## config.mk

```make
export PLATFORM = asap7
export DESIGN_NAME = conv_serial_engine
export DESIGN_NICKNAME = d
export VERILOG_FILES = /design/src/rtl/conv_serial_engine.sv
export SDC_FILE = /design/constraint.sdc
export NUM_CORES = 2
export LEC_CHECK = 0
export BUFFER_PORTS_ARGS = -buffer_cell BUFx4_ASAP7_75t_R
export CAP_MARGIN = 30
export CORE_ASPECT_RATIO = 0.7
export CORE_MARGIN = 2
export CORE_UTILIZATION = 61
export CORNER = BC
export DETAILED_ROUTE_END_ITERATION = 10
export GPL_TIMING_DRIVEN = 0
export PLACE_DENSITY = 0.84
export SYNTH_ARGS = -nofsm -noshare
export SYNTH_HDL_FRONTEND = slang
export SYNTH_SLANG_ARGS = --single-unit
```

## constraint.sdc

```tcl
# times in ps, capacitances in fF
create_clock -name i_clk -period 3300 [get_ports i_clk]
set_input_delay 495 -clock i_clk [delete_from_list [all_inputs] [get_ports i_clk]]
set_output_delay 495 -clock i_clk [all_outputs]
set_load 5 [all_outputs]
```

## src/rtl/conv_serial_engine.sv

```systemverilog
// conv_serial_engine
// Bit-serial convolution engine. Each transaction computes one KERNEL_SIZE-tap
// dot product of X and K. One K bit-plane is processed per cycle, so a
// transaction takes DATA_WIDTH cycles. The accumulator is preloaded with a bias,
// and the result is optionally passed through ReLU and saturated to OUT_WIDTH.
//
// Ports
//   i_clk, i_rst            clock, synchronous active-high reset
//   i_valid / o_ready       operand handshake (accept only in IDLE)
//   i_x, i_k                packed lanes, lane i at [i*DATA_WIDTH +: DATA_WIDTH]
//   i_bias                  accumulator preload
//   i_signed, i_relu        mode bits, captured at accept
//   o_valid / i_ready       result handshake
//   o_conv, o_sat           saturated result, saturation flag
//   i_perf_clr              clears both performance counters
//   o_perf_cycle_count      cycles spent outside IDLE
//   o_perf_op_count         completed output handshakes
//
// state   | meaning
// IDLE    | o_ready high, waiting for operands
// COMPUTE | one K bit-plane per cycle, b = 0 .. DATA_WIDTH-1
// FINISH  | ReLU + saturation, result registered
// OUTPUT  | o_valid high, result held until i_ready
module conv_serial_engine #(
    parameter int KERNEL_SIZE = 25,
    parameter int DATA_WIDTH  = 8,
    parameter int ACC_WIDTH   = 22,
    parameter int OUT_WIDTH   = 16
) (
    input  logic                              i_clk,
    input  logic                              i_rst,
    input  logic                              i_valid,
    output logic                              o_ready,
    input  logic [KERNEL_SIZE*DATA_WIDTH-1:0] i_x,
    input  logic [KERNEL_SIZE*DATA_WIDTH-1:0] i_k,
    input  logic [ACC_WIDTH-1:0]              i_bias,
    input  logic                              i_signed,
    input  logic                              i_relu,
    output logic                              o_valid,
    input  logic                              i_ready,
    output logic [OUT_WIDTH-1:0]              o_conv,
    output logic                              o_sat,
    input  logic                              i_perf_clr,
    output logic [31:0]                       o_perf_cycle_count,
    output logic [31:0]                       o_perf_op_count
);

    localparam int BW = $clog2(DATA_WIDTH);
    localparam logic [BW-1:0] LAST_BIT = BW'(DATA_WIDTH - 1);

    // Saturation bounds expressed at accumulator width.
    localparam logic [ACC_WIDTH-1:0] U_MAX = {ACC_WIDTH{1'b1}} >> (ACC_WIDTH - OUT_WIDTH);
    localparam logic [ACC_WIDTH-1:0] S_MAX = U_MAX >> 1;
    localparam logic [ACC_WIDTH-1:0] S_MIN = ~S_MAX;

    typedef enum logic [1:0] {
        IDLE    = 2'd0,
        COMPUTE = 2'd1,
        FINISH  = 2'd2,
        OUTPUT  = 2'd3
    } state_t;

    state_t                            state_q, state_d;
    logic [KERNEL_SIZE*DATA_WIDTH-1:0] x_q, x_d;
    logic [KERNEL_SIZE*DATA_WIDTH-1:0] k_q, k_d;
    logic                              signed_q, signed_d;
    logic                              relu_q, relu_d;
    logic [ACC_WIDTH-1:0]              acc_q, acc_d;
    logic [BW-1:0]                     bit_q, bit_d;
    logic [OUT_WIDTH-1:0]              conv_q, conv_d;
    logic                              sat_q, sat_d;
    logic [31:0]                       cyc_q, cyc_d;
    logic [31:0]                       ops_q, ops_d;

    logic [ACC_WIDTH-1:0]              psum;
    logic [ACC_WIDTH-1:0]              psum_shift;
    logic [ACC_WIDTH-1:0]              relu_val;
    logic [DATA_WIDTH-1:0]             lane;

    // Sum of the X lanes whose current K bit is set.
    always_comb begin
        psum = '0;
        lane = '0;
        for (int i = 0; i < KERNEL_SIZE; i++) begin
            lane = x_q[i*DATA_WIDTH +: DATA_WIDTH];
            if (k_q[i*DATA_WIDTH + int'(bit_q)]) begin
                if (signed_q) begin
                    psum = psum + {{(ACC_WIDTH-DATA_WIDTH){lane[DATA_WIDTH-1]}}, lane};
                end else begin
                    psum = psum + {{(ACC_WIDTH-DATA_WIDTH){1'b0}}, lane};
                end
            end
        end
        psum_shift = psum << bit_q;
    end

    // ReLU only applies to signed results.
    assign relu_val = (signed_q && relu_q && acc_q[ACC_WIDTH-1]) ? '0 : acc_q;

    always_comb begin
        state_d  = state_q;
        x_d      = x_q;
        k_d      = k_q;
        signed_d = signed_q;
        relu_d   = relu_q;
        acc_d    = acc_q;
        bit_d    = bit_q;
        conv_d   = conv_q;
        sat_d    = sat_q;
        ops_d    = ops_q;
        cyc_d    = (state_q != IDLE) ? cyc_q + 32'd1 : cyc_q;

        unique case (state_q)
            IDLE: begin
                if (i_valid) begin
                    x_d      = i_x;
                    k_d      = i_k;
                    signed_d = i_signed;
                    relu_d   = i_relu;
                    acc_d    = i_bias;
                    bit_d    = '0;
                    state_d  = COMPUTE;
                end
            end
            COMPUTE: begin
                // In two's complement the MSB plane carries negative weight.
                if (signed_q && bit_q == LAST_BIT) begin
                    acc_d = acc_q - psum_shift;
                end else begin
                    acc_d = acc_q + psum_shift;
                end
                if (bit_q == LAST_BIT) begin
                    state_d = FINISH;
                end else begin
                    bit_d = bit_q + 1'b1;
                end
            end
            FINISH: begin
                sat_d  = 1'b0;
                conv_d = relu_val[OUT_WIDTH-1:0];
                if (signed_q) begin
                    if ($signed(relu_val) > $signed(S_MAX)) begin
                        conv_d = S_MAX[OUT_WIDTH-1:0];
                        sat_d  = 1'b1;
                    end else if ($signed(relu_val) < $signed(S_MIN)) begin
                        conv_d = S_MIN[OUT_WIDTH-1:0];
                        sat_d  = 1'b1;
                    end
                end else if (relu_val > U_MAX) begin
                    conv_d = U_MAX[OUT_WIDTH-1:0];
                    sat_d  = 1'b1;
                end
                state_d = OUTPUT;
            end
            OUTPUT: begin
                if (i_ready) begin
                    ops_d   = ops_q + 32'd1;
                    state_d = IDLE;
                end
            end
            default: state_d = IDLE;
        endcase

        if (i_perf_clr) begin
            cyc_d = '0;
            ops_d = '0;
        end
    end

    always_ff @(posedge i_clk) begin
        if (i_rst) begin
            state_q  <= IDLE;
            x_q      <= '0;
            k_q      <= '0;
            signed_q <= 1'b0;
            relu_q   <= 1'b0;
            acc_q    <= '0;
            bit_q    <= '0;
            conv_q   <= '0;
            sat_q    <= 1'b0;
            cyc_q    <= '0;
            ops_q    <= '0;
        end else begin
            state_q  <= state_d;
            x_q      <= x_d;
            k_q      <= k_d;
            signed_q <= signed_d;
            relu_q   <= relu_d;
            acc_q    <= acc_d;
            bit_q    <= bit_d;
            conv_q   <= conv_d;
            sat_q    <= sat_d;
            cyc_q    <= cyc_d;
            ops_q    <= ops_d;
        end
    end

    assign o_ready            = (state_q == IDLE);
    assign o_valid            = (state_q == OUTPUT);
    assign o_conv             = conv_q;
    assign o_sat              = sat_q;
    assign o_perf_cycle_count = cyc_q;
    assign o_perf_op_count    = ops_q;

endmodule

```

[After elaboration in Yosys (flattened, before gate mapping)]
Cells that the tools add are included.
Word-level totals
  bits of input ports: 429
  bits in latches: 0
  memories kept: 0
  memory bits (writable): 0
  word-level logic and storage cells: 280
  output and inout bits: 83
  register bits: 510
  bits in read-only memories: 0
Cells by class
  bitwise operators: 0
  muxes and demuxes: 143
  divide/modulo/power cells: 0
  equality and inequality tests: 8
  reductions and logical operators: 12
  shifts and indexed selects: 1
  $lt $le $gt $ge: 28
  add/subtract/negate cells: 77
  multipliers: 0
Operator list (number)
  $mux 22: 53
  $add 22x22->22: 25
  $add 22x8->22: 24
  $bmux 1 s8: 24
  $add 8x3->9 const A: 9
  $lt 9x9->1 const B: 9
  $lt 8x9->1 const B: 8
  $add 32x1->32 const B: 2
  $add 7x3->8 const A: 8
  $mux 16: 4
  $mux 1: 53
  $gt 22x16->1 const B: 2
  $pmux 22 s2: 1
  $lt 7x9->1 const B: 4
  $add 6x3->7 const A: 4
  $lt 22x16->1 const B: 1
  $shl 22x3->22: 1
  $sub 22x22->22: 1
  $lt 6x9->1 const B: 2
  $add 5x3->6 const A: 2
  $lt 3x9->1 const B: 1
  $lt 5x9->1 const B: 1
  $pmux 2 s4: 1
  $mux 2: 3
  16 further kinds: 26

[Depth between registers and ports, before layout]
  depth after elaboration: 79
  depth in mapped cells: 119
  gate-level depth less buffers: 114

[Worst setup path before layout]
OpenSTA, ideal clock, no wires.
  path type: reg2reg
  start point: register bit_q[0]
  end point: register acc_q[20]
  stages on the path, launching flop included: 118
  library setup time: 15.1 ps
  clock period less this slack: 2737.6 ps
  required time: 3284.9 ps
  slack: 562.4 ps
  arrival: 2722.5 ps
  path buffers: 5
  path through: DFFHQNx1 -> BUFx3 -> BUFx4f -> OA21x2 -> AOI21x1 -> BUFx6f -> AO21x1 -> FAx1 -> NAND2x1 -> NAND2x1 -> FAx1 -> INVx1 -> FAx1 -> XOR2x2 -> AND3x1 -> AND3x1 -> NOR2x1 -> INVx1 -> [... 82 more ...] -> OA21x2 -> XOR2x2 -> MAJx2 -> MAJx2 -> FAx1 -> INVx1 -> MAJx2 -> AND3x1 -> OR3x1 -> AO221x1 -> AO32x1 -> AO31x2 -> MAJx2 -> FAx1 -> XNOR2x2 -> AO21x1 -> AO221x1 -> INVx1
Between the ends
  word-level cells in the longest chain between the ends: 79
  elaborated cells on any way between the ends: 202
  those cells by class: add/sub: 74; eq/ne: 1; shift: 1; mux: 125; reduce/logical: 1
Ends and longest elaborated chain
  start, declared: line 69  | logic [BW-1:0] bit_q, bit_d;
  start signal, assigned: line 190  | bit_q <= bit_d;
  $bmux 1 s3: line 86  | if (k_q[i*DATA_WIDTH + int'(bit_q)]) begin
  $mux 1 (implied by the code): line 86
  $mux 22: line 86
  $add 22x8->22 / $add 22x22->22 (equally long branches): line 90, 88
  $mux 22: line 87  | if (signed_q) begin
  $mux 22: line 86
  $add 22x8->22 / $add 22x22->22 (equally long branches): line 90, 88
  $mux 22: line 87
  [... 63 more ...]
  $mux 22: line 86
  $add 22x8->22 / $add 22x22->22 (equally long branches): line 90, 88
  $mux 22: line 87
  $mux 22: line 86
  $shl 22x3->22: line 94  | psum_shift = psum << bit_q;
  $add 22x22->22 / $sub 22x22->22 (equally long branches): line 130, 128
  $mux 22 (*): line 127  | if (signed_q && bit_q == LAST_BIT) begin
  $pmux 22 s2 (*): line 113  | unique case (state_q)
  end signal, assigned: line 177  | acc_q <= '0;
  end signal, assigned: line 189  | acc_q <= acc_d;
  end, declared: line 68  | logic [ACC_WIDTH-1:0] acc_q, acc_d;
Every way passes the cells marked *; elsewhere a longest branch is shown, timed or not. The select of a mux whose other input is x is not followed.
A chain may end at the register's enable or synchronous reset.

[Worst setup path in the final report]
  start point: register bit_q[1]
  end point: register acc_q[19]
Same word-level chain as after synthesis.

==> flow_metrics.tcl <==
set metrics [dict create \
    seq_area_frac_synth_pct 24.7 \
    nets 6090 \
    hp-class "flip-flop to flip-flop" \
    fin_cells 5755 \
    ys_ff_latch 510 \
    die-height_um 30.3 \
    grt_usage_pct 15.6 \
    drt-initial-drc-count 1410 \
    powerDensity_mw_per_mm2 2210 \
    slew_headroom_pct 64.5 \
    dp_hpwl_um 14000 \
    vias 49959 \
    dp_cells 5708 \
    n_fill_cell 5039 \
    clk_pin_slew_ps 15 \
    required_ps 3377 \
    initial_core_util_pct 62.0 \
    hold_viol_final 0 \
    fmax_ghz 0.333 \
    critical-path-slowest-cell "FAx1" \
    cp_max_fo 10 \
    fin_tns_setup_ps 0 \
    dpl_cell_area_um2 662 \
    drive_above_1_share_pct 44.3 \
    post-route-min-period_ps 3006 \
    port_buffers 511 \
    die_area_mm2 0.00126 \
    ys_warn_count 1 \
    reg2reg_depth 116 \
    design_area_um2 673 \
    num_antenna_cells 0 \
    insertion_delay_ps 83 \
    cts_inserted_buffers 26 \
    setup_viol 0 \
    syn_avg_cell_area_um2 0.122 \
    wl_um 17200 \
    ys.flop_type "DFFHQNx1" \
    postCtsSetupBuffers 0 \
    rr_endpoint "acc_q[19]$_SDFFE_PP0P_" \
    syn_inst 4956 \
    async_flop_share_pct 0 \
    die_x_um 41.6 \
    r2r_slack_ps 294 \
    cts_hold_buf 0 \
    worstSetupEndpoint "acc_q[19]$_SDFFE_PP0P_" \
    row_count 96 \
    ctsResizeCount 0 \
    core_area_um2 971 \
    wl_per_cell_um 2.98 \
    clkSinkCount 510 \
    syn_area_um2 602 \
    path_delay_family "adder cells" \
    synth_nets 5551 \
    grt_overflow 0 \
    outcome "completed" \
    max_stage_delay_ps 63 \
    ys_types 51 \
    crit_top_cell "FAx1" \
    drv_cap 0 \
    clockBufferDepth 3 \
    total_leakage_power_nw 466 \
    ioPinCount 512 \
    finalCritPeriodShare_pct 91.1 \
    cts_root_buf "BUFx8" \
    crit_cells 116 \
    htree_levels 1 \
    grt_max_degree 27 \
    cts_tree "done" \
    gp_congestion 0.621 \
    cp-start-kind "flip-flop" \
    power.total_mw 1.48 \
    worst-setup-path-type "flip-flop to flip-flop" \
    drt_pass1_iterations 5 \
    crit_buf_inv 17 \
    peakVddDrop_uv 1100 \
    route.detailed.drc 0 \
    ant_nets 0 \
    crit_path_end_kind "flip-flop" \
    skew_ps 10.8 \
    rsz0062_at_grt "no" \
    via_per_inst 8.68 \
    grt_pass1_vias 43416 \
    startpoint "bit_q[1]$_SDFFE_PP0P_" \
    r2r_start "bit_q[1]$_SDFFE_PP0P_" \
    tightest_slew_ps 113 \
    cp.arrival_ps 3083 \
    area_growth_pct 11.8 \
    slew_viol_final 0 \
    grt_pass1_wl_um 25100 \
]
where the power goes:
group          leakage [nW]  internal (mW)  switching [mW]
clock network          10.7         0.0884          0.0879
logic                   373          0.481           0.556
registers              82.4          0.256          0.0148
Yosys cell counts (28+ instances only):
library cell	number	area share [%]
NAND2x1	554	8.0
OA211x2	553	11
DFFHQNx1	510	25
INVx1	500	3.6
OR2x2	345	5.0
BUFx2	304	3.7
AND3x1	208	3.0
AO21x1	204	3.0
OR3x1	197	2.9
NOR2x1	187	2.7
FAx1	166	5.6
OA21x2	152	2.6
AND2x2	142	2.1
XNOR2x2	136	3.6
OAI21x1	78	1.5
OR4x1	67	1.1
MAJx2	66	1.4
AOI21x1	64	1.2
AND4x1	56	0.95
AO221x1	45	1.1
XOR2x2	40	1.1
AND5x1	32	0.62
AO31x2	32	1.2
NAND3x1	32	0.85
AO211x2	31	1.2
OA31x2	31	1.1
NOR3x1	29	0.77
AO32x1	28	0.54
per-layer routing:
layer  vias up  wire (um)  global-route usage [%]
M1       17974          -                       -
M7           -          0                       0
M6           6         69                   0.569
M2       26984       5680                    35.4
M4         706       2440                    5.37
M3        4257       7810                    29.6
M5          32       1180                    6.10
cell type report:
type	instances	area [um2]	share of cell area, %
Clock buffer	40	10.1	1.50
Clock inverter	7	1.69	0.251
Multi-Input combinational cell	3619	407	60.5
Sequential cell	510	149	22.1
Inverter	503	22.0	3.27
Buffer	324	24.3	3.60
Timing Repair Buffer	511	52.2	7.75
Tap cell	241	7.03	1.04
cells in the final DEF (no fill, tap or decap), drive strengths merged, types with 68 or more instances in the layout:
cell / synthesis / final
BUF: 324 / 875
NAND2: 555 / 555
OA211: 553 / 553
DFFHQN: 510 / 510
INV: 503 / 506
OR2: 345 / 345
AND3: 208 / 208
AO21: 206 / 206
OR3: 199 / 199
NOR2: 187 / 187
FA: 166 / 166
OA21: 152 / 152
XNOR2: 151 / 151
AND2: 145 / 145
OAI21: 78 / 78
OR4: 68 / 68
metrics by stage:
step	setup slack, ps	util [%]	hold slack [ps]
after floorplan	562	-	41.4
after global placement	379	68.1	45.8
final	294	69.3	45.5
after CTS	336	69.3	45.9
after detailed placement	340	68.1	45.7
after global routing	187	69.3	48.2
sequential cells by signal (all words and copies together), names as in the netlist, 2 cells and up:
signal and flops:
k_q 200, o_perf_cycle_count 32, x_q 200, acc_q 22, state_q 2, o_perf_op_count 32, bit_q 3, o_conv 16
cell families after synthesis:
group	count (synthesis)	share of synthesized area, %
simple gates	1883	28.8
compound gates	1313	26.6
buf+inv	827	7.69
flops	510	24.7
fa+ha+maj	232	7.06
xor+xnor	191	5.12
worst min-delay path by stage:
stage                                   endpoint  depth (start not counted)                   start
after floorplan            acc_q[2]$_SDFFE_PP0P_                          1   acc_q[2]$_SDFFE_PP0P_
after global placement     acc_q[1]$_SDFFE_PP0P_                          1   acc_q[1]$_SDFFE_PP0P_
after detailed placement  acc_q[17]$_SDFFE_PP0P_                          1  acc_q[17]$_SDFFE_PP0P_
after CTS                  acc_q[4]$_SDFFE_PP0P_                          1   acc_q[4]$_SDFFE_PP0P_
after global routing       acc_q[4]$_SDFFE_PP0P_                          1   acc_q[4]$_SDFFE_PP0P_
final                      acc_q[4]$_SDFFE_PP0P_                          1   acc_q[4]$_SDFFE_PP0P_
Power figures use the tool's default switching activity.
